This design was run with modified .lib files in place of the original ASAP7 PDK's. Gate delays, capacitances and power were changed (see the excerpt below), so these are not the results of the original ASAP7. The PDK's .lef, .gds and wire RC files are unchanged.

File: config.mk
export PLATFORM = asap7
export DESIGN_NAME = gnn_batch_sequencer
export DESIGN_NICKNAME = d
export VERILOG_FILES = /design/src/rtl/gnn_pkg.sv /design/src/rtl/gnn_ready_collector.sv /design/src/rtl/gnn_batch_sequencer.sv
export SDC_FILE = /design/constraint.sdc
export NUM_CORES = 1
export LEC_CHECK = 0
export ABC_AREA = 1
export BUFFER_PORTS_ARGS = -buffer_cell BUFx2_ASAP7_75t_R
export CORE_UTILIZATION = 40
export CORNER = WC
export DETAILED_ROUTE_END_ITERATION = 7
export SLEW_MARGIN = 10
export SYNTH_ARGS = -nofsm -noshare
export SYNTH_HDL_FRONTEND = slang
export SYNTH_SLANG_ARGS = --single-unit
export WC_NLDM_LIB_FILES = /design/modified/asap7sc7p5t_AO_RVT_SS_nldm_211120.lib /design/modified/asap7sc7p5t_INVBUF_RVT_SS_nldm_220122.lib /design/modified/asap7sc7p5t_OA_RVT_SS_nldm_211120.lib /design/modified/asap7sc7p5t_SIMPLE_RVT_SS_nldm_211120.lib /design/modified/asap7sc7p5t_SEQ_RVT_SS_nldm_220123.lib
File: constraint.sdc
# times in ps, capacitances in fF
create_clock -name clk -period 7900 [get_ports clk]
set_clock_uncertainty 20 [all_clocks]
set_input_delay 395 -clock clk [delete_from_list [all_inputs] [get_ports clk]]
set_output_delay 395 -clock clk [all_outputs]
set_load 2 [all_outputs]
File: src/rtl/gnn_pkg.sv
// Shared definitions for the GNN batch sequencer slice.
// Holds the data widths, bus packing helpers, timing limits and the
// sequencer state encoding.
package gnn_pkg;

    localparam int FEAT_W     = 5;
    localparam int OUT_W      = 21;
    localparam int N_NODE     = 4;
    localparam int N_FEAT     = 4;
    localparam int N_OUT      = 2;
    localparam int N_RES      = N_NODE * N_OUT;
    localparam int N_W        = 24;
    localparam int FEAT_BUS_W = N_NODE * N_FEAT * FEAT_W;
    localparam int W_BUS_W    = N_W * FEAT_W;
    localparam int RES_BUS_W  = N_RES * OUT_W;
    localparam int TIMEOUT    = 31;
    localparam int GAP_CYC    = 2;
    localparam int CNT_W      = 5;

    typedef enum logic [1:0] {
        IDLE = 2'd0,
        RUN  = 2'd1,
        OUT  = 2'd2,
        GAP  = 2'd3
    } seq_state_t;

    // Bit offset of feature f of node n inside the packed feature bus.
    function automatic int feat_idx(input int n, input int f);
        return (n * N_FEAT + f) * FEAT_W;
    endfunction

    // Result slot index of output o of node n (slot k lives at k*OUT_W).
    function automatic int res_idx(input int n, input int o);
        return n * N_OUT + o;
    endfunction

endpackage

File: src/rtl/gnn_ready_collector.sv
// Collects the engine's per-result ready flags for one batch.
// Ports:
//   clk, rst   clock, async active-high reset
//   clr        clears mask and captured data (start of a batch)
//   en         collection enabled (sequencer is running the engine)
//   rdy        per-result ready flags from the engine
//   res        packed engine results
//   data       captured results, slot k held from its first ready cycle
//   full       every flag seen, including the flags present this cycle
module gnn_ready_collector
    import gnn_pkg::*;
(
    input  logic                 clk,
    input  logic                 rst,
    input  logic                 clr,
    input  logic                 en,
    input  logic [N_RES-1:0]     rdy,
    input  logic [RES_BUS_W-1:0] res,
    output logic [RES_BUS_W-1:0] data,
    output logic                 full
);

    logic [N_RES-1:0] mask;

    assign full = &(mask | rdy);

    always_ff @(posedge clk or posedge rst) begin
        if (rst) begin
            mask <= '0;
            data <= '0;
        end else if (clr) begin
            mask <= '0;
            data <= '0;
        end else if (en) begin
            mask <= mask | rdy;
            // Only the first ready cycle of a slot is captured; later
            // cycles (or repeated pulses) must not disturb the result.
            for (int n = 0; n < N_NODE; n++) begin
                for (int o = 0; o < N_OUT; o++) begin
                    if (rdy[res_idx(n, o)] && !mask[res_idx(n, o)]) begin
                        data[res_idx(n, o) * OUT_W +: OUT_W] <= res[res_idx(n, o) * OUT_W +: OUT_W];
                    end
                end
            end
        end
    end

endmodule

File: src/rtl/gnn_batch_sequencer.sv
// Sequences the 4-node GNN engine over a stream of graph batches.
// Ports:
//   clk, rst                    clock, async active-high reset
//   s_valid/s_ready/s_feat      batch feature input handshake
//   w_load/w_data               weight bank load
//   eng_x/eng_w/eng_in_ready    registered engine drive
//   eng_rdy/eng_res             engine ready flags and results
//   m_valid/m_ready             result handshake
//   m_data/m_err/m_lat          captured results, timeout flag, RUN cycles used
//
// state | meaning
// IDLE  | waiting for a batch; weights may be loaded directly
// RUN   | engine started, collecting ready flags, counting cycles
// OUT   | result word presented until accepted
// GAP   | engine held off until the gap elapsed and all flags dropped
module gnn_batch_sequencer
    import gnn_pkg::*;
(
    input  logic                  clk,
    input  logic                  rst,
    input  logic                  s_valid,
    output logic                  s_ready,
    input  logic [FEAT_BUS_W-1:0] s_feat,
    input  logic                  w_load,
    input  logic [W_BUS_W-1:0]    w_data,
    output logic [FEAT_BUS_W-1:0] eng_x,
    output logic [W_BUS_W-1:0]    eng_w,
    output logic                  eng_in_ready,
    input  logic [N_RES-1:0]      eng_rdy,
    input  logic [RES_BUS_W-1:0]  eng_res,
    output logic                  m_valid,
    input  logic                  m_ready,
    output logic [RES_BUS_W-1:0]  m_data,
    output logic                  m_err,
    output logic [CNT_W-1:0]      m_lat
);

    localparam logic [CNT_W-1:0] TIMEOUT_C = CNT_W'(TIMEOUT);
    localparam logic [1:0]       GAP_LAST  = 2'(GAP_CYC - 1);

    seq_state_t         state;
    logic [CNT_W-1:0]   run_cnt;
    logic [CNT_W-1:0]   cnt_next;
    logic [1:0]         gap_cnt;
    logic               w_pend;
    logic [W_BUS_W-1:0] w_shadow;
    logic               accept;
    logic               col_full;

    assign s_ready  = (state == IDLE) && !w_pend;
    assign accept   = s_valid && s_ready;
    // Count of RUN cycles including the current one, saturating.
    assign cnt_next = (run_cnt == TIMEOUT_C) ? run_cnt : run_cnt + CNT_W'(1);

    gnn_ready_collector u_collector (
        .clk  (clk),
        .rst  (rst),
        .clr  (accept),
        .en   (state == RUN),
        .rdy  (eng_rdy),
        .res  (eng_res),
        .data (m_data),
        .full (col_full)
    );

    always_ff @(posedge clk or posedge rst) begin
        if (rst) begin
            state        <= IDLE;
            eng_x        <= '0;
            eng_w        <= '0;
            eng_in_ready <= 1'b0;
            m_valid      <= 1'b0;
            m_err        <= 1'b0;
            m_lat        <= '0;
            run_cnt      <= '0;
            gap_cnt      <= '0;
            w_pend       <= 1'b0;
            w_shadow     <= '0;
        end else begin
            // Weights change only between batches; anything arriving while
            // a batch is in flight is parked until the GAP exit.
            if (w_load) begin
                if (state == IDLE && !w_pend) begin
                    eng_w <= w_data;
                end else begin
                    w_shadow <= w_data;
                    w_pend   <= 1'b1;
                end
            end

            case (state)
                IDLE: begin
                    if (accept) begin
                        eng_x        <= s_feat;
                        run_cnt      <= '0;
                        eng_in_ready <= 1'b1;
                        state        <= RUN;
                    end
                end
                RUN: begin
                    run_cnt <= cnt_next;
                    if (col_full) begin
                        state        <= OUT;
                        eng_in_ready <= 1'b0;
                        m_valid      <= 1'b1;
                        m_err        <= 1'b0;
                        m_lat        <= cnt_next;
                    end else if (cnt_next == TIMEOUT_C) begin
                        state        <= OUT;
                        eng_in_ready <= 1'b0;
                        m_valid      <= 1'b1;
                        m_err        <= 1'b1;
                        m_lat        <= cnt_next;
                    end
                end
                OUT: begin
                    if (m_ready) begin
                        m_valid <= 1'b0;
                        gap_cnt <= '0;
                        state   <= GAP;
                    end
                end
                GAP: begin
                    if (gap_cnt >= GAP_LAST && eng_rdy == '0) begin
                        state <= IDLE;
                        // A load on the exit edge is newer than the shadow.
                        if (w_load) begin
                            eng_w <= w_data;
                        end else if (w_pend) begin
                            eng_w <= w_shadow;
                        end
                        w_pend <= 1'b0;
                    end else if (gap_cnt != GAP_LAST) begin
                        gap_cnt <= gap_cnt + 2'd1;
                    end
                end
                default: state <= IDLE;
            endcase
        end
    end

endmodule
File: asap7_excerpts/config.mk
# Excerpt of asap7/config.mk
# A value set with ?= is a default, which the design's own settings replace.
export DONT_USE_CELLS          = *x1p*_ASAP7* *xp*_ASAP7*
export DONT_USE_CELLS          += SDF* ICG*
export IO_PLACER_H             ?= M4
export IO_PLACER_V             ?= M5
export PLACE_DENSITY ?= 0.60
export MIN_ROUTING_LAYER       ?= M2
export MIN_CLK_ROUTING_LAYER   ?= M4
export MAX_ROUTING_LAYER       ?= M7
File: asap7_excerpts/tech.lef
# Excerpt of asap7/lef/asap7_tech_1x_201209.lef
LAYER M1
  TYPE ROUTING ;
  DIRECTION VERTICAL ;
  PITCH 0.036 ;
  WIDTH 0.018 ;
END M1
LAYER M2
  TYPE ROUTING ;
  DIRECTION HORIZONTAL ;
  WIDTH 0.018 ;
  PITCH 0.045 0.036 ;
END M2
LAYER M3
  TYPE ROUTING ;
  DIRECTION VERTICAL ;
  PITCH 0.036 ;
  WIDTH 0.018 ;
END M3
LAYER M4
  TYPE ROUTING ;
  DIRECTION HORIZONTAL ;
  PITCH 0.048 ;
  WIDTH 0.024 ;
END M4
LAYER M5
  TYPE ROUTING ;
  DIRECTION VERTICAL ;
  PITCH 0.048 ;
  WIDTH 0.024 ;
END M5
LAYER M6
  TYPE ROUTING ;
  DIRECTION HORIZONTAL ;
  PITCH 0.064 ;
  WIDTH 0.032 ;
END M6
LAYER M7
  TYPE ROUTING ;
  DIRECTION VERTICAL ;
  PITCH 0.064 ;
  WIDTH 0.032 ;
  TYPE ROUTING ;
  DIRECTION VERTICAL ;
END M7
# Excerpt of asap7/lef/asap7sc7p5t_28_R_1x_220121a.lef
SITE asap7sc7p5t
  CLASS CORE ;
  SIZE 0.054 BY 0.270 ;
END asap7sc7p5t
File: asap7_excerpts/setRC.tcl
# Excerpt of asap7/setRC.tcl
# Resistance in kohm and capacitance in fF, per um of wire. Final timing uses extracted values instead.
set_layer_rc -layer M2 -resistance 4.62311E-02 -capacitance 1.84542E-01
set_layer_rc -layer M3 -resistance 3.63251E-02 -capacitance 1.53955E-01
set_layer_rc -layer M4 -resistance 2.03083E-02 -capacitance 1.89434E-01
set_layer_rc -layer M5 -resistance 1.93005E-02 -capacitance 1.71593E-01
set_layer_rc -layer M6 -resistance 1.18619E-02 -capacitance 1.76146E-01
set_layer_rc -layer M7 -resistance 1.25311E-02 -capacitance 1.47030E-01
set_wire_rc -signal -resistance 3.23151E-02 -capacitance 1.73323E-01
set_wire_rc -clock -resistance 5.13971E-02 -capacitance 1.44549E-01
File: asap7_excerpts/modified/cells.lib
/* Modified .lib (not the original ASAP7 values) */
/* Excerpt of the modified library that the flow read. It holds, for a selection of cell families,
   the type with the most instances after synthesis of run 1. Some cells of the worst setup path
   after synthesis of run 1 are included. Some of that path's arcs have their delay table, with only
   the index points near the path's slews and loads. Where several tables fit an arc's edges, the
   slowest sets its delay; tables that set no delay on this path are left out. Further tables are
   examples, with their first few index points only. Units and nominal conditions, the same in each
   file, are given once. Other cells, attributes and tables are omitted. */
/* /design/modified/asap7sc7p5t_AO_RVT_SS_nldm_211120.lib (modified) */
library (asap7sc7p5t_AO_RVT_SS_nldm_211120) {
  delay_model : table_lookup;
  capacitive_load_unit (1,ff);
  leakage_power_unit : "1pW";
  time_unit : "1ps";
  voltage_unit : "1V";
  nom_voltage : 0.63;
  lu_table_template (delay_template_7x7_x1) {
    variable_1 : input_net_transition;
    variable_2 : total_output_net_capacitance;
  }
  power_lut_template (power_template_7x7_x1) {
    variable_1 : input_transition_time;
    variable_2 : total_output_net_capacitance;
  }
  cell (AO21x1_ASAP7_75t_R) {
    area : 0.08748;
    leakage_power () {
      value : 1595.57;
    }
    pin (Y) {
      direction : output;
      function : "(A1 * A2) + (B)";
      timing () {
        related_pin : "A1";
        timing_sense : positive_unate;
        timing_type : combinational;
        cell_rise (delay_template_7x7_x1) {
          index_1 ("5, 10, 20");
          index_2 ("0.72, 1.44, 2.88");
          values ( \
            "28.21, 34.2128, 45.2725", \
            "29.6536, 35.66, 46.7181", \
            "32.4456, 38.4129, 49.4746" \
          );
        }
      }
      internal_power () {
        related_pin : "B";
        when : "(!A1 * !A2)";
        rise_power (power_template_7x7_x1) {
          index_1 ("5, 10");
          index_2 ("0.72, 1.44, 2.88");
          values ( \
            "0.073485, 0.0758956, 0.0777379", \
            "0.0713564, 0.0738603, 0.0758767" \
          );
        }
      }
    }
    pin (A1) {
      direction : input;
      capacitance : 0.679148;
    }
    pin (A2) {
      direction : input;
      capacitance : 0.697293;
    }
    pin (B) {
      direction : input;
      capacitance : 0.698466;
    }
  }
}
/* /design/modified/asap7sc7p5t_INVBUF_RVT_SS_nldm_220122.lib (modified) */
library (asap7sc7p5t_INVBUF_RVT_SS_nldm_211120) {
  lu_table_template (delay_template_7x7_x1) {
    variable_1 : input_net_transition;
    variable_2 : total_output_net_capacitance;
  }
  power_lut_template (power_template_7x7_x1) {
    variable_1 : input_transition_time;
    variable_2 : total_output_net_capacitance;
  }
  cell (BUFx2_ASAP7_75t_R) {
    area : 0.0729;
    leakage_power () {
      value : 1244.69;
    }
    pin (Y) {
      direction : output;
      function : "A";
    }
    pin (A) {
      direction : input;
      capacitance : 0.673645;
    }
  }
  cell (BUFx4f_ASAP7_75t_R) {
    area : 0.11664;
    pin (Y) {
      direction : output;
      function : "A";
      timing () {
        related_pin : "A";
        timing_sense : positive_unate;
        timing_type : combinational;
        cell_rise (delay_template_7x7_x1) {
          index_1 ("20, 40, 80, 160");
          index_2 ("2.88, 5.76, 11.52");
          values ( \
            "37.962, 44.8817, 57.531", \
            "46.7865, 53.7051, 66.341", \
            "59.3773, 66.5231, 79.3494", \
            "77.1099, 84.6567, 97.7109" \
          );
        }
      }
    }
    pin (A) {
      direction : input;
      capacitance : 1.26165;
    }
  }
  cell (INVx1_ASAP7_75t_R) {
    area : 0.04374;
    leakage_power () {
      value : 643.514;
    }
    pin (Y) {
      direction : output;
      function : "!A";
      timing () {
        related_pin : "A";
        timing_sense : negative_unate;
        timing_type : combinational;
        cell_rise (delay_template_7x7_x1) {
          index_1 ("5, 10");
          index_2 ("0.72, 1.44, 2.88, 5.76");
          values ( \
            "12.6188, 18.5716, 30.3259, 53.7393", \
            "14.866, 20.8599, 32.6277, 56.0078" \
          );
        }
      }
      internal_power () {
        related_pin : "A";
        rise_power (power_template_7x7_x1) {
          index_1 ("5, 10");
          index_2 ("0.72, 1.44");
          values ( \
            "0.100672, 0.102226", \
            "0.0977945, 0.10001" \
          );
        }
      }
    }
    pin (A) {
      direction : input;
      capacitance : 0.648218;
    }
  }
}
/* /design/modified/asap7sc7p5t_OA_RVT_SS_nldm_211120.lib (modified) */
library (asap7sc7p5t_OA_RVT_SS_nldm_211120) {
  lu_table_template (delay_template_7x7_x1) {
    variable_1 : input_net_transition;
    variable_2 : total_output_net_capacitance;
  }
  cell (OAI21x1_ASAP7_75t_R) {
    area : 0.11664;
    leakage_power () {
      value : 2138.32;
    }
    pin (Y) {
      direction : output;
      function : "(!A1 * !A2) + (!B)";
      timing () {
        related_pin : "B";
        timing_sense : negative_unate;
        timing_type : combinational;
        when : "(!A1 * A2)";
        cell_rise (delay_template_7x7_x1) {
          index_1 ("10, 20, 40");
          index_2 ("0.72, 1.44");
          values ( \
            "14.403, 17.9198", \
            "18.9029, 23.1818", \
            "24.9525, 30.9286" \
          );
        }
      }
    }
    pin (A1) {
      direction : input;
      capacitance : 1.26474;
    }
    pin (A2) {
      direction : input;
      capacitance : 1.07547;
    }
    pin (B) {
      direction : input;
      capacitance : 1.4361;
    }
  }
}
/* /design/modified/asap7sc7p5t_SIMPLE_RVT_SS_nldm_211120.lib (modified) */
library (asap7sc7p5t_SIMPLE_RVT_SS_nldm_211120) {
  lu_table_template (delay_template_7x7_x1) {
    variable_1 : input_net_transition;
    variable_2 : total_output_net_capacitance;
  }
  cell (AND3x1_ASAP7_75t_R) {
    area : 0.08748;
    leakage_power () {
      value : 1733.97;
    }
    pin (Y) {
      direction : output;
      function : "(A * B * C)";
      timing () {
        related_pin : "A";
        timing_sense : positive_unate;
        timing_type : combinational;
        cell_rise (delay_template_7x7_x1) {
          index_1 ("20, 40, 80");
          index_2 ("0.72, 1.44");
          values ( \
            "30.9271, 35.9164", \
            "35.9083, 40.8819", \
            "43.566, 48.6757" \
          );
        }
      }
    }
    pin (A) {
      direction : input;
      capacitance : 0.521235;
    }
    pin (B) {
      direction : input;
      capacitance : 0.485576;
    }
    pin (C) {
      direction : input;
      capacitance : 0.484826;
    }
  }
  cell (AND5x1_ASAP7_75t_R) {
    area : 0.11664;
    pin (Y) {
      direction : output;
      function : "(A * B * C * D * E)";
      timing () {
        related_pin : "E";
        timing_sense : positive_unate;
        timing_type : combinational;
        cell_rise (delay_template_7x7_x1) {
          index_1 ("10, 20, 40, 80");
          index_2 ("5.76, 11.52, 23.04");
          values ( \
            "78.9613, 111.063, 173.897", \
            "80.6313, 112.748, 175.581", \
            "83.3966, 115.522, 178.346", \
            "88.0387, 120.174, 183.011" \
          );
        }
      }
    }
    pin (A) {
      direction : input;
      capacitance : 0.456973;
    }
    pin (B) {
      direction : input;
      capacitance : 0.411432;
    }
    pin (C) {
      direction : input;
      capacitance : 0.410174;
    }
    pin (D) {
      direction : input;
      capacitance : 0.4099;
    }
    pin (E) {
      direction : input;
      capacitance : 0.446019;
    }
  }
  cell (NAND2x1_ASAP7_75t_R) {
    area : 0.08748;
    leakage_power () {
      value : 989.303;
    }
    pin (Y) {
      direction : output;
      function : "(!A) + (!B)";
      timing () {
        related_pin : "B";
        timing_sense : negative_unate;
        timing_type : combinational;
        cell_fall (delay_template_7x7_x1) {
          index_1 ("40, 80");
          index_2 ("0.72, 1.44");
          values ( \
            "19.032, 24.4732", \
            "24.3623, 31.8264" \
          );
        }
      }
    }
    pin (A) {
      direction : input;
      capacitance : 1.02664;
    }
    pin (B) {
      direction : input;
      capacitance : 1.02613;
    }
  }
  cell (NOR2x1_ASAP7_75t_R) {
    area : 0.08748;
    leakage_power () {
      value : 1176.7;
    }
    pin (Y) {
      direction : output;
      function : "(!A * !B)";
      timing () {
        related_pin : "A";
        timing_sense : negative_unate;
        timing_type : combinational;
        cell_rise (delay_template_7x7_x1) {
          index_1 ("5, 10, 20");
          index_2 ("0.72, 1.44, 2.88");
          values ( \
            "18.8253, 25.103, 37.5212", \
            "21.0287, 27.3529, 39.8222", \
            "24.843, 31.2144, 43.7596" \
          );
        }
      }
    }
    pin (A) {
      direction : input;
      capacitance : 0.949607;
    }
    pin (B) {
      direction : input;
      capacitance : 0.965211;
    }
  }
  cell (OR3x1_ASAP7_75t_R) {
    area : 0.08748;
    leakage_power () {
      value : 1117.62;
    }
    pin (Y) {
      direction : output;
      function : "(A) + (B) + (C)";
      timing () {
        related_pin : "A";
        timing_sense : positive_unate;
        timing_type : combinational;
        cell_rise (delay_template_7x7_x1) {
          index_1 ("5, 10, 20");
          index_2 ("0.72, 1.44, 2.88");
          values ( \
            "18.4808, 23.1626, 32.134", \
            "20.1562, 24.861, 33.8747", \
            "23.4973, 28.1772, 37.0884" \
          );
        }
      }
    }
    pin (A) {
      direction : input;
      capacitance : 0.576638;
    }
    pin (B) {
      direction : input;
      capacitance : 0.536448;
    }
    pin (C) {
      direction : input;
      capacitance : 0.536995;
    }
  }
  cell (TIEHIx1_ASAP7_75t_R) {
    area : 0.04374;
    leakage_power () {
      value : 1.10595;
    }
    pin (H) {
      direction : output;
      function : "1";
    }
  }
  cell (XNOR2x2_ASAP7_75t_R) {
    area : 0.16038;
    leakage_power () {
      value : 2492.77;
    }
    pin (Y) {
      direction : output;
      function : "(A * B) + (!A * !B)";
      timing () {
        related_pin : "A";
        timing_sense : positive_unate;
        timing_type : combinational;
        when : "B";
        cell_rise (delay_template_7x7_x1) {
          index_1 ("5, 10");
          index_2 ("1.44, 2.88");
          values ( \
            "28.0365, 33.2107", \
            "29.2001, 34.376" \
          );
        }
      }
    }
    pin (A) {
      direction : input;
      capacitance : 1.04654;
    }
    pin (B) {
      direction : input;
      capacitance : 0.996198;
    }
  }
}
/* /design/modified/asap7sc7p5t_SEQ_RVT_SS_nldm_220123.lib (modified) */
library (asap7sc7p5t_SEQ_RVT_SS_nldm_220123) {
  lu_table_template (delay_template_7x7) {
    variable_1 : input_net_transition;
    variable_2 : total_output_net_capacitance;
  }
  power_lut_template (passive_power_template_7x1) {
    variable_1 : input_transition_time;
  }
  cell (DFFASRHQNx1_ASAP7_75t_R) {
    area : 0.37908;
    leakage_power () {
      value : 3964.35;
    }
    pin (QN) {
      direction : output;
      function : "IQN";
      timing () {
        related_pin : "CLK";
        timing_sense : non_unate;
        timing_type : rising_edge;
        cell_rise (delay_template_7x7) {
          index_1 ("5, 10, 20");
          index_2 ("0.72, 1.44, 2.88");
          values ( \
            "79.1817, 87.719, 101.876", \
            "81.1158, 89.6685, 103.821", \
            "85.02, 93.5809, 107.735" \
          );
        }
      }
    }
    pin (CLK) {
      direction : input;
      capacitance : 0.429642;
      internal_power () {
        when : "(!D * !RESETN * !SETN * !QN)";
        rise_power (passive_power_template_7x1) {
          index_1 ("5, 10, 20");
          values ( \
            "0.229249, 0.227552, 0.224862" \
          );
        }
      }
    }
    pin (D) {
      direction : input;
      capacitance : 0.522533;
    }
    pin (RESETN) {
      direction : input;
      capacitance : 0.696985;
    }
    pin (SETN) {
      direction : input;
      capacitance : 1.01615;
    }
    ff (IQN,IQNN) {
      clear : "!SETN";
      clocked_on : "CLK";
      next_state : "!D";
      preset : "!RESETN";
    }
  }
}
(results with the modified .lib)
---- After elaboration in Yosys (flattened, before gate mapping) ----
Index checks and enable logic that the tools add are counted.
word-level totals
  register bits after elaboration ......... 514
  bits in latches ......................... 0
  bits in writable memories ............... 0
  memory bits (read-only) ................. 0
  input port bits ......................... 381
  output and inout port bits .............. 377
  logic and storage cells ................. 135
  memories kept ........................... 0
operators by class
  $add $sub $neg .......................... 2
  multipliers ............................. 0
  div/mod/pow operators ................... 0
  magnitude comparators ................... 1
  equality and inequality tests ........... 12
  shift operators ......................... 0
  mux-type cells .......................... 46
  bitwise operators ....................... 2
  reduce and logical (&&, ||, !) cells .... 52
operators by type and width
  kind                                          count
  two-way mux 120 bit                           6
  two-way mux 168 bit                           2
  two-way mux 21 bit                            8
  nonzero test 2 bit                            13
  AND reduction 2 bit                           12
  two-way mux 5 bit                             4
  two-way mux 2 bit                             8
  two-way mux 8 bit                             2
  logical AND 1 bit                             11
  two-way mux 1 bit                             11
  == test 5 bit, second input constant          2
  inequality test 2 bit, second input constant  5
  case mux 5 bit (2 select lines)               1
  logical NOT 1 bit                             9
  logical NOT 8 bit                             1
  OR 8 bit                                      1
  case mux 2 bit (4 select lines)               1
  AND reduction 4 bit                           2
  AND reduction 8 bit                           1
  AND reduction 3 bit                           2
  adder 5 x 1 -> 5 bit, second input constant   1
  == test 2 bit, second input constant          2
  case mux 1 bit (2 select lines)               2
  case mux 2 bit (2 select lines)               1
  other kinds (7)                               7

---- Longest topological paths before layout ----
Gate-level depths: netlist of run 1.
  depth in word-level cells ............... 8
  mapped depth ............................ 8
  mapped depth without buffers ............ 8

---- Cells and area by module ----
From an unflattened synthesis of run 1, not the netlist that was laid out.
second synthesis, totals
  cells, all modules ...................... 2,753
  area, all modules ....................... 405.339 um2
modules (own cells, without submodules)
  module               times used  cells an instance  area each (um2)  sequential area each (um2)
  gnn_batch_sequencer  1           1,783              256.754          128.129
  gnn_ready_collector  1           970                148.585          66.718

---- Least setup slack after synthesis of run 1 ----
No wires, ideal clock.
  kind .................................... input to register
  start point ............................. input eng_rdy[3]
  end point ............................... register eng_w[100]
  library setup time ...................... 43.2 ps
  arrival time ............................ 738.0 ps
  data required time ...................... 7,836.8 ps
  setup slack ............................. 7,098.8 ps
  cell stages on the path ................. 8
  path buffers ............................ 3
  cells stage by stage .................... INVx1 -> AND5x1 -> AND3x1 -> BUFx3 -> BUFx4f -> BUFx3 -> NAND2x1 -> OAI21x1
between the ends
  word-level cells in the longest chain between the ends .. 4
RTL lines
  what                  line                        source
  from (decl)           gnn_batch_sequencer.sv:29   input logic [N_RES-1:0] eng_rdy,
  logical NOT 8 bit     gnn_batch_sequencer.sv:124  if (gap_cnt >= GAP_LAST && eng_rdy == '0) begin
  logical AND 1 bit     gnn_batch_sequencer.sv:124
  two-way mux 120 bit   gnn_batch_sequencer.sv:124
  two-way mux 120 bit   gnn_batch_sequencer.sv:91   case (state)
  to (signal assigned)  gnn_batch_sequencer.sv:84   eng_w <= w_data;
  to (signal assigned)  gnn_batch_sequencer.sv:128  eng_w <= w_data;
  to (signal assigned)  gnn_batch_sequencer.sv:130  eng_w <= w_shadow;
  to (decl)             gnn_batch_sequencer.sv:27   output logic [W_BUS_W-1:0] eng_w,
Every way passes these cells.
A chain may end at the register's enable or synchronous reset.

---- Worst setup path in the final report of run 1 ----
  start point ............................. register state[1]
  end point ............................... register w_shadow[44]
between the ends
  word-level cells in the longest chain between the ends .. 4
RTL lines
  what                           line                        source
  from (decl)                    gnn_batch_sequencer.sv:41   seq_state_t state;
  from (signal assigned)         gnn_batch_sequencer.sv:68   state <= IDLE;
  from (signal assigned)         gnn_batch_sequencer.sv:97   state <= RUN;
  from (signal assigned)         gnn_batch_sequencer.sv:103  state <= OUT;
  logical NOT 2 bit              gnn_batch_sequencer.sv:83   if (state == IDLE && !w_pend) begin
  logical AND 1 bit              gnn_batch_sequencer.sv:83
  NOT 1 bit (no line)            -
  AND reduction 2 bit (no line)  -
  to (signal assigned)           gnn_batch_sequencer.sv:86   w_shadow <= w_data;
  to (decl)                      gnn_batch_sequencer.sv:46   logic [W_BUS_W-1:0] w_shadow;
Every way passes these cells.

---- The excerpt's cells in the synthesized netlist of run 1 ----
instances and area
  library cell      count  total area (um2)
  INVx1             530    23.182
  DFFASRHQNx1       514    194.847
  AO21x1            274    23.970
  NOR2x1            198    17.321
  AND3x1            151    13.209
  NAND2x1           142    12.422
  BUFx2             137    9.987
  OAI21x1           123    14.347
  BUFx4f            13     1.516
  OR3x1             5      0.437
  XNOR2x2           1      0.160
  AND5x1            1      0.117
  TIEHIx1           1      0.044
  other types (16)  420    51.846
  total             2,510  363.406

---- Worst setup path after synthesis of run 1, arc by arc ----
No wires, ideal clock.
launch
  kind .................................... input to register
  arrival at the input port ............... 395.0 ps
arc by arc
  library cell  pins    edge in and out  input slew (ps)  load capacitance (fF)  arc delay (ps)  arrival at the output (ps)
  INVx1         A to Y  fall to rise     0.0              1.47                   16.5            411.5
  AND5x1        E to Y  rise to rise     31.0             1.55                   58.7            470.2
  AND3x1        A to Y  rise to rise     31.2             0.78                   34.2            504.4
  BUFx3         A to Y  rise to rise     19.0             5.50                   48.3            552.6
  BUFx4f        A to Y  rise to rise     42.5             8.10                   59.6            612.3
  BUFx3         A to Y  rise to rise     46.2             10.26                  73.6            685.9
  NAND2x1       B to Y  rise to fall     72.2             1.44                   30.4            716.2
  OAI21x1       B to Y  fall to rise     34.7             0.52                   21.8            738.0
end of the path
  arrival time ............................ 738.0 ps
  data required time ...................... 7,836.8 ps
  setup slack ............................. 7,098.8 ps

(results with the modified .lib)
==> impl_results.md, run 1 <==
- Status: complete, no violations
- Via count: 27.5k
- Area grow syn2layout: 23.4%
- Post-synth top area cell: DFFASRHQNx1
- Clock root cell: BUFx8
- Clock power frac: 22.8%
- H-tree depth: 1
- Clock sink total: 514
- DIE HEIGHT: 32.1 um
- Delay-heaviest family, CP: buffers and inverters
- Gates resized, CTS repair: 0
- Mapped Avg Cell Area: 0.145 sq um
- Seq/Total Area, Yosys: 53.6%
- Unrepaired setup endpoints after global routing: false
- DRT Wirelength: 9950 um
- Synth Instances: 2,510
- Hold depth: 1
- CTS tree: done
- Internal Power: 112 uW
- WP data required: 8050 ps
- Hold buffer count at CTS: 0
- Maximum clock rate: 0.885 GHz
- Fin cells: 3,972
- Hold crit path type: reg2reg
- Gr ovfl total: 0
- Comb pwr share: 33.3%
- Slowest stage cell, crit path: DFFASRHQNx1
- Top post-synthesis cells by area: DFFASRHQNx1 54%, AO21x1 6.6%, INVx1 6.4%
- GPL Wtd Cong: 0.585
- Slew HR: 13.9%
- Pwr per Cell Area: 394 mW/mm^2
- Clock tree buffer depth: 3
- Switch Pwr: 60.9 uW
- CP Class: reg2reg
- Synth unique cells: 29
- Post-Layout Inst Area: 448 sq um
- Switching Share: 34.5%
- Initial DRC count: 718
- Total die area: 0.00103 sq mm
- First-pass GRT wire length: 14,700 um
- Crit path launch type: flop
- Post-CTS Repair Setup Buffers: 0
- CP max stage delay: 176 ps
- Core footprint: 901 sq um
- Final-report max-slew violation count: 0
- Routed wire per std cell: 2.51 um
- Tmin final: 1130 ps
- Static leakage: 3.96 uW
- Max cap viols: 0
- GRT Total Usage: 11.2%
- Final nets: 4,058
- Width of the die: 32.1 um
- Worst reg2reg path depth: 7
- Vias per Instance: 6.92
- Share of the synthesized area in the top cell type: 53.6%
- Max rail drop VDD: 0.219 mV
- Hpwl dp: 7070 um
- Flop pwr share: 43.8%
- Clock latency on the worst-skew pair: 213 ps
- Fin util: 49.7%
- IO Count: 758
- TritonCTS buffer count: 26
- DRT Pass-1 Iters: 4
- Crit path DAT: 1280 ps
- Synth warnings: 1
- Most frequent cells in the layout: 776 x BUFx2, 529 x INVx1, 514 x DFFASRHQNx1, 514 x TIEHIx1, 274 x AO21x1
- Cell depth of the worst setup path: 7
- Initial Util: 40.3%
- Vias in the first global route: 24.7k
- DP Cell Count: 3,918
- Antenna Diode Count: 0
- Critical-path maximum fanout: 63
- Cell Chain, Critical Path: AND3x1 > BUFx2 > NOR2x2 > BUFx5 > BUFx6f > NOR2x1 > AO21x1
- Setup TNS: 0 ps
- Tcrit/Tclk final: 14.3%
- ANT nets after route: 0
- Worst-Margin Slew: 276 ps
- Final setup viols: 0
- Placed cell areas: 437 sq um
- Rows: 111
- Largest net degree at the start of global routing: 101
- Mapped cell area: 363 sq um
- Layout cell share with drive strength beyond 1: 23.9%
- Worst-path clk slew: 40 ps
- Fin. Hold Viols: 0
- # DRC: 0
- Post-synthesis register bit count: 514
- WP buf/inv: 3
- Commonest non-fill, non-tap cell in the layout: BUFx2
- Crit. End Element: flop
- IO buf count: 757
[worst reg2reg max path, stage delays in order, from the launching register on]
cell and delay, ps:
DFFASRHQNx1 176, AND3x1 97, BUFx2 151, NOR2x2 182, BUFx5 163, BUFx6f 194
NOR2x1 65, AO21x1 40
[sequential cells by signal (all words and copies together) (netlist names), 2 cells and up]
signal	flops
w_shadow	120
eng_x	80
eng_w	120
state	2
u_collector.data	168
gap_cnt	2
m_lat	5
u_collector.mask	8
run_cnt	5
[worst paths after layout]
check,from,slack [ps],to
min reg2reg,m_err$_DFFE_PP0P_,77,m_err$_DFFE_PP0P_
max in group asynchronous,rst,7120,u_collector.data[15]$_DFFE_PP0P_
min in group asynchronous,rst,208,eng_x[71]$_DFFE_PP0P_
max reg2reg,state[1]$_DFFE_PP0P_,6770,w_shadow[44]$_DFFE_PP0P_
max,state[1]$_DFFE_PP0P_,6770,w_shadow[44]$_DFFE_PP0P_
min,m_err$_DFFE_PP0P_,77,m_err$_DFFE_PP0P_
[final cells by class]
cell class / count / area [sq um]
multi-input cells: 1279 / 129
well taps: 278 / 8.11
fillers: 4936 / 453
tie cells: 514 / 22.5
flip-flops and latches: 514 / 195
inverters: 530 / 23.3
clock inverters: 13 / 1.15
clock buffers: 32 / 8.75
repair buffers: 812 / 61.1
[cells in the mapped netlist]
library cell and instances:
OA21x2 9, TIEHIx1 1, AOI21x1 64, AND5x1 1, INVx1 530, AO32x1 151
BUFx6f 1, NAND2x1 142, AND2x2 9, BUFx4f 13, OAI21x1 123, NOR2x2 1
NOR2x1 198, BUFx12f 11, BUFx2 137, XOR2x2 1, NAND3x1 2, OR2x2 1
DFFASRHQNx1 514, AO22x1 141, BUFx3 23, AO21x1 274, AND2x4 1, AND4x1 3
BUFx10 1, AND3x1 151, NAND2x2 1, XNOR2x2 1, OR3x1 5
[stage by stage]
step                      hold WS, ps  setup WS (ps)  power, uW
after floorplan                  71.9           4287        119
after global placement           76.1           6677        138
after detailed placement         75.4           6671        138
after CTS                        76.2           6780        178
after global routing             80.6           6718        183
final                            76.5           6770        177
[metal layers]
metal | wire length (um) | global-route usage (%) | part of all wire (%)
M6 | 4 | 0 | 0.040
M3 | 4370 | 20.4 | 44
M7 | 0 | 0 | 0
M4 | 1520 | 6.57 | 15
M5 | 586 | 3.80 | 5.9
M2 | 3470 | 24.8 | 35
[cells by family after synthesis]
family | Yosys count | share of synthesized area (%)
buffers and inverters | 716 | 11.0
other | 1 | 0.0120
AND/OR/NAND/NOR | 515 | 12.5
AO/OA/AOI/OAI | 762 | 22.8
XOR/XNOR | 2 | 0.0883
flip-flops | 514 | 53.6
[power groups by stage]
| stage | logic (uW) | clock network (uW) | registers, uW |
|---|---|---|---|
| after floorplan | 38.9 | 0 | 80.2 |
| after global placement | 58.9 | 0 | 79.0 |
| after detailed placement | 58.8 | 0 | 79.0 |
| after CTS | 59.1 | 41.1 | 77.5 |
| after global routing | 62.0 | 42.8 | 78.0 |
| final | 58.9 | 40.3 | 77.4 |
Power figures use the tool's default switching activity.
==> inputs of run 2 (changes only) <==
==> constraint.sdc (replaced) <==
# times in ps, capacitances in fF
create_clock -name clk -period 1045 [get_ports clk]
set_clock_uncertainty 20 [all_clocks]
set_input_delay 52.25 -clock clk [delete_from_list [all_inputs] [get_ports clk]]
set_output_delay 52.25 -clock clk [all_outputs]
set_load 2 [all_outputs]
(results with the modified .lib)
==> impl_results.md, run 2 (same netlist as run 1, synthesis figures left out) <==
- Status: complete, no violations (unchanged)
- Slew HR: 8.06% (was 13.9%)
- Final setup viols: 0 (unchanged)
- Clock root cell: BUFx8 (unchanged)
- Fin worst setup slack: 154 ps (was 6770 ps)
- Routed wire per std cell: 2.17 um (was 2.51 um)
- Clock tree buffer depth: 3 (unchanged)
- Worst hold slack: 6.11 ps (was 76.5 ps)
- Hold Startpoint: eng_rdy[7] (was m_err$_DFFE_PP0P_)
- Switch Pwr: 539 uW (was 60.9 uW)
- DP Worst Slack: 270 ps (was 6671 ps)
- Commonest non-fill, non-tap cell in the layout: BUFx2 (unchanged)
- WP buf/inv: 3 (unchanged)
- M4 wire len: 1970 um (was 1520 um)
- CP max stage delay: 176 ps (about the same)
- Wl on M2: 3840 um (was 3470 um)
- Crit path launch type: flop (unchanged)
- Worst reg2reg path depth: 7 (unchanged)
- Clock latency on the worst-skew pair: 220 ps (was 213 ps)
- Max reg flops: 168 (unchanged)
- # DRC: 0 (unchanged)
- GPL Wtd Cong: 0.598 (was 0.585)
- Clock power frac: 20.6% (was 22.8%)
- Most frequent cells in the layout: 2,472 x BUFx2, 531 x INVx1, 514 x DFFASRHQNx1, 514 x TIEHIx1, 274 x AO21x1 (was 776 x BUFx2, 529 x INVx1, 514 x DFFASRHQNx1, 514 x TIEHIx1, 274 x AO21x1)
- DIE HEIGHT: 32.1 um (unchanged)
- Final nets: 5,756 (was 4,058)
- First-pass GRT wire length: 16,000 um (was 14,700 um)
- Hold depth: 6 (was 1)
- Comb pwr share: 40.4% (was 33.3%)
- ANT nets after route: 0 (unchanged)
- Crit path DAT: 1051 ps (was 1280 ps)
- Final-report max-slew violation count: 0 (unchanged)
- Slowest stage cell, crit path: DFFASRHQNx1 (unchanged)
- Delay-heaviest family, CP: simple AND/OR/NAND/NOR gates (was buffers and inverters)
- Biggest register: u_collector.data (unchanged)
- R2R Path Start: state[1]$_DFFE_PP0P_ (unchanged)
- Max rail drop VDD: 1.64 mV (was 0.219 mV)
- Hold Path End: u_collector.mask[7]$_DFFE_PP0P_ (was m_err$_DFFE_PP0P_)
- Flop pwr share: 39.1% (was 43.8%)
- Gr ovfl total: 0 (unchanged)
- Top sig layer: M6 (unchanged)
- Worst-Margin Slew: 294 ps (was 276 ps)
- Sequential Area: 195 sq um (unchanged)
- Static leakage: 5.27 uW (was 3.96 uW)
- Fin. Hold Viols: 0 (unchanged)
- Rows: 111 (unchanged)
- Cell Chain, Critical Path: AND3x1 > NOR2x2 > BUFx10 > BUFx24 > NOR2x1 > AO21x1 > BUFx2 (was AND3x1 > BUFx2 > NOR2x2 > BUFx5 > BUFx6f > NOR2x1 > AO21x1)
- DRT Pass-1 Iters: 8 (was 4)
- Maximum clock rate: 1.12 GHz (was 0.885 GHz)
- Cell depth of the worst setup path: 7 (unchanged)
- H-tree depth: 1 (unchanged)
- Worst-path clk slew: 37 ps (was 40 ps)
- Total die area: 0.00103 sq mm (unchanged)
- Max cap viols: 0 (unchanged)
- Reg-to-reg slack, setup: 154 ps (was 6770 ps)
- Area grow syn2layout: 57.9% (was 23.4%)
- Gates resized, CTS repair: 0 (unchanged)
- CTS tree: done (unchanged)
- Core footprint: 901 sq um (unchanged)
- Setup TNS: 0 ps (unchanged)
- CP Class: reg2reg (unchanged)
- Hpwl dp: 7020 um (was 7070 um)
- Pwr per Cell Area: 2600 mW/mm^2 (was 394 mW/mm^2)
- Tcrit/Tclk final: 85.3% (was 14.3%)
- Via count: 36.9k (was 27.5k)
- IO Count: 758 (unchanged)
- Vias in the first global route: 28.9k (was 24.7k)
- Tmin final: 891 ps (was 1130 ps)
- Multi-input gate area: 129 sq um (unchanged)
- Width of the die: 32.1 um (unchanged)
- Critical-path maximum fanout: 52 (was 63)
- Initial DRC count: 857 (was 718)
- Switching Share: 36.1% (was 34.5%)
- Unrepaired setup endpoints after global routing: false (unchanged)
- Hold buffer count at CTS: 793 (was 0)
- Largest net degree at the start of global routing: 123 (was 101)
- Initial Util: 40.3% (unchanged)
- Clock sink total: 514 (unchanged)
- Crit. End Element: flop (unchanged)
- Post-CTS Repair Setup Buffers: 0 (unchanged)
- Antenna Diode Count: 0 (unchanged)
- TritonCTS buffer count: 26 (unchanged)
- Top flop regs: u_collector.data: 168 flops, eng_w: 120 flops, w_shadow: 120 flops (unchanged)
- # fillers: 4,183 (was 4,936)
- Internal Power: 950 uW (was 112 uW)
- IO buf count: 757 (unchanged)
- Worst reg2reg path endpoint: w_shadow[52]$_DFFE_PP0P_ (was w_shadow[44]$_DFFE_PP0P_)
- Layout cell share with drive strength beyond 1: 47.8% (was 23.9%)
- WP data required: 1204 ps (was 8050 ps)
- M3 WL: 6010 um (was 4370 um)
- Vias per Instance: 6.51 (was 6.92)
- Hold crit path type: in2reg (was reg2reg)
- GRT Total Usage: 12.0% (was 11.2%)
- DRT Wirelength: 12,300 um (was 9950 um)
==> run 2: power groups by stage <==
stage / logic (uW) / clock network [uW] / registers [uW]
after floorplan: 280 / 0 / 587
after global placement: 428 / 0 / 589
after detailed placement: 428 / 0 / 590
after CTS: 527 / 311 / 578
after global routing: 625 / 323 / 587
final: 603 / 307 / 583
==> run 2: through the flow <==
step / util [%] / total power [uW] / std cells / instance area [sq um]
finish: 63.7 / 1490 / 5670 / 574
CTS: 56.1 / 1420 / 4756 / 506
floorplan: - / 867 / 3023 / 386
global placement: 48.5 / 1020 / 3916 / 438
detailed placement: 48.6 / 1020 / 3918 / 438
global route: 63.7 / 1530 / 5670 / 574
==> run 2: worst max path at each step <==
stage | start | end | slack (ps)
global placement | state[1]$_DFFE_PP0P_ | w_shadow[47]$_DFFE_PP0P_ | 286
floorplan | rst | eng_in_ready$_DFFE_PP0P_ | 190
CTS | state[1]$_DFFE_PP0P_ | s_ready | 175
detailed placement | state[1]$_DFFE_PP0P_ | w_shadow[51]$_DFFE_PP0P_ | 270
finish | state[1]$_DFFE_PP0P_ | w_shadow[52]$_DFFE_PP0P_ | 154
global route | state[1]$_DFFE_PP0P_ | w_shadow[52]$_DFFE_PP0P_ | 121
==> run 2: layer usage <==
layer | global-route usage [%] | vias up
M6 | 0 | 0
M7 | 0 | -
M4 | 6.06 | 472
M3 | 22.9 | 3512
M1 | - | 13400
M2 | 26.8 | 19500
M5 | 3.48 | 8
==> run 2: layout make-up <==
cell class | count | area share, %
Inverter | 530 | 4.08
Clock inverter | 10 | 0.203
Tie cell | 514 | 3.92
Tap cell | 278 | 1.41
Clock buffer | 35 | 1.57
Sequential cell | 514 | 34.0
Multi-Input combinational cell | 1279 | 22.4
Timing Repair Buffer | 2510 | 32.5
==> run 2: worst register-to-register path: stages (launching register included) <==
cell	delay, ps
DFFASRHQNx1	176
AND3x1	121
NOR2x2	151
BUFx10	134
BUFx24	111
NOR2x1	68
AO21x1	40
BUFx2	40
==> inputs of run 3 (changes only) <==
--- a/config.mk
+++ b/config.mk
@@ -9,6 +9,7 @@
 export BUFFER_PORTS_ARGS = -buffer_cell BUFx2_ASAP7_75t_R
 export CORE_UTILIZATION = 40
 export CORNER = WC
+export CTS_BUF_LIST = BUFx8_ASAP7_75t_R
 export DETAILED_ROUTE_END_ITERATION = 7
 export SLEW_MARGIN = 10
 export SYNTH_ARGS = -nofsm -noshare
(results with the modified .lib)
==> impl_results.md, run 3 (same netlist as run 1, synthesis figures left out) <==
- Width of the die: 32.1 um (unchanged)
- First-pass GRT wire length: 16,100 um (was 16,000 um)
- Biggest register: u_collector.data (unchanged)
- Placed cell areas: 438 sq um (unchanged)
- Static leakage: 5.12 uW (was 5.27 uW)
- # DRC: 0 (unchanged)
- Hold crit path type: in2reg (unchanged)
- Clock root cell: BUFx8 (unchanged)
- Status: complete, but fails checks (was complete, no violations)
- M3 WL: 5660 um (was 6010 um)
- IO buf count: 757 (unchanged)
- Fin cells: 5,512 (was 5,670)
- Setup TNS: 0 ps (unchanged)
- Clock tree buffer depth: 3 (unchanged)
- Crit path launch type: flop (unchanged)
- Slew HR: -1.10% (was 8.06%)
- Clock sink total: 514 (unchanged)
- Unrepaired setup endpoints after global routing: false (unchanged)
- Tmin final: 892 ps (was 891 ps)
- Critical-path maximum fanout: 52 (unchanged)
- M4 wire len: 1950 um (was 1970 um)
- H-tree depth: 2 (was 1)
- CP max stage delay: 177 ps (was 176 ps)
- Worst-path clk slew: 34 ps (was 37 ps)
- Crit path DAT: 1027 ps (was 1051 ps)
- TritonCTS buffer count: 52 (was 26)
- Violated checks: max-slew violations
- Crit. End Element: flop (unchanged)
- WP buf/inv: 3 (unchanged)
- Worst-Margin Slew: 324 ps (was 294 ps)
- Max reg flops: 168 (unchanged)
- Layout cell share with drive strength beyond 1: 46.0% (was 47.8%)
- Post-Layout Inst Area: 561 sq um (was 574 sq um)
- Clock latency on the worst-skew pair: 192 ps (was 220 ps)
- DRT Wirelength: 11,900 um (was 12,300 um)
- CTS tree: done (unchanged)
- Max cap viols: 0 (unchanged)
- Gr ovfl total: 0 (unchanged)
- DRT Pass-1 Iters: 4 (was 8)
- Total die area: 0.00103 sq mm (unchanged)
- DP Cell Count: 3,918 (unchanged)
- Cell Chain, Critical Path: AND3x1 > NOR2x2 > BUFx10 > BUFx24 > NOR2x1 > AO21x1 > BUFx2 (unchanged)
- ANT nets after route: 0 (unchanged)
- Rows: 111 (unchanged)
- Area grow syn2layout: 54.4% (was 57.9%)
- Delay-heaviest family, CP: simple AND/OR/NAND/NOR gates (unchanged)
- GRT Total Usage: 12.1% (was 12.0%)
- Tcrit/Tclk final: 85.4% (was 85.3%)
- Initial DRC count: 885 (was 857)
- Top sig layer: M6 (unchanged)
- Fin. Hold Viols: 0 (unchanged)
- Core footprint: 901 sq um (unchanged)
- Via count: 35.8k (was 36.9k)
- GPL Wtd Cong: 0.598 (unchanged)
- Final nets: 5,576 (was 5,756)
- Top flop regs: u_collector.data: 168 flops, eng_w: 120 flops, w_shadow: 120 flops (unchanged)
- Largest net degree at the start of global routing: 123 (unchanged)
- Commonest non-fill, non-tap cell in the layout: BUFx2 (unchanged)
- Maximum clock rate: 1.12 GHz (about the same)
- DIE HEIGHT: 32.1 um (unchanged)
- Slowest stage cell, crit path: DFFASRHQNx1 (unchanged)
- Final setup viols: 0 (unchanged)
- Vias in the first global route: 29.1k (was 28.9k)
- Max rail drop VDD: 1.28 mV (was 1.64 mV)
- Fin util: 62.2% (was 63.7%)
- Pwr per Cell Area: 2650 mW/mm^2 (was 2600 mW/mm^2)
- IO Count: 758 (unchanged)
- Initial Util: 40.3% (unchanged)
- WP data required: 1180 ps (was 1204 ps)
- CP Class: reg2reg (unchanged)
- Antenna Diode Count: 0 (unchanged)
- Wl on M2: 3840 um (about the same)
- Hpwl dp: 7020 um (unchanged)
- Routed wire per std cell: 2.16 um (was 2.17 um)
- Most frequent cells in the layout: 2,266 x BUFx2, 542 x INVx1, 514 x DFFASRHQNx1, 514 x TIEHIx1, 274 x AO21x1 (was 2,472 x BUFx2, 531 x INVx1, 514 x DFFASRHQNx1, 514 x TIEHIx1, 274 x AO21x1)
- Final-report max-slew violation count: 20 (was 0)
- Vias per Instance: 6.50 (was 6.51)
-- run 3: timing repair --
action	4_1_cts	5_1_grt
resized for setup	0	0
hold buffers	803	690
setup buffers	0	0
endpoints found under the hold margin	611	606
-- run 3: power by group --
| group | internal (uW) | total (uW) | switching, uW |
|---|---|---|---|
| Clock | 154 | 324 | 170 |
| Combinational | 268 | 582 | 310 |
| Sequential | 535 | 582 | 46.3 |
-- run 3: worst min-delay path, delay by kind of cell --
family	cells	cell delay (ps)
AO/OA/AOI/OAI	1	19
buffers and inverters	2	47
AND/OR/NAND/NOR	3	124
-- run 3: worst paths after layout --
| kind | from | end | slack (ps) | depth (start not counted) |
|---|---|---|---|---|
| worst min register to register | m_lat[0]$_DFFE_PP0P_ | m_lat[0]$_DFFE_PP0P_ | 75 | 1 |
| max in group asynchronous | rst | w_pend$_DFF_PP0_ | 727 | 7 |
| min in group asynchronous | rst | eng_w[105]$_DFF_PP0_ | 30 | 6 |
| worst max register to register | state[1]$_DFFE_PP0P_ | w_shadow[43]$_DFFE_PP0P_ | 153 | 7 |
| worst max-delay path | state[1]$_DFFE_PP0P_ | w_shadow[43]$_DFFE_PP0P_ | 153 | 7 |
| worst min-delay path | eng_rdy[2] | eng_w[5]$_DFF_PP0_ | 10 | 6 |
-- run 3: cell type report --
type                    instances  area, sq um
fillers                      4324          340
flip-flops and latches        514          195
repair buffers               2304          171
multi-input cells            1279          129
inverters                     530         23.4
tie cells                     514         22.5
clock buffers                  63         11.0
well taps                     278         8.11
clock inverters                30         1.71
-- run 3: through the flow --
stage | setup slack (ps) | hold WS, ps | power, uW
2_1_floorplan | 190 | 46.5 | 867
3_3_place_gp | 286 | 75.8 | 1020
3_5_place_dp | 270 | 75.4 | 1020
4_1_cts | 193 | -121 | 1440
5_1_grt | 117 | 0.279 | 1540
6_report | 153 | 10.4 | 1490
-- run 3: routing by layer --
| layer | global-route usage (%) | vias up |
|---|---|---|
| M1 | - | 13100 |
| M2 | 27.1 | 19000 |
| M3 | 23.0 | 3245 |
| M4 | 6.55 | 452 |
| M5 | 3.26 | 8 |
| M6 | 0 | 0 |
| M7 | 0 | - |
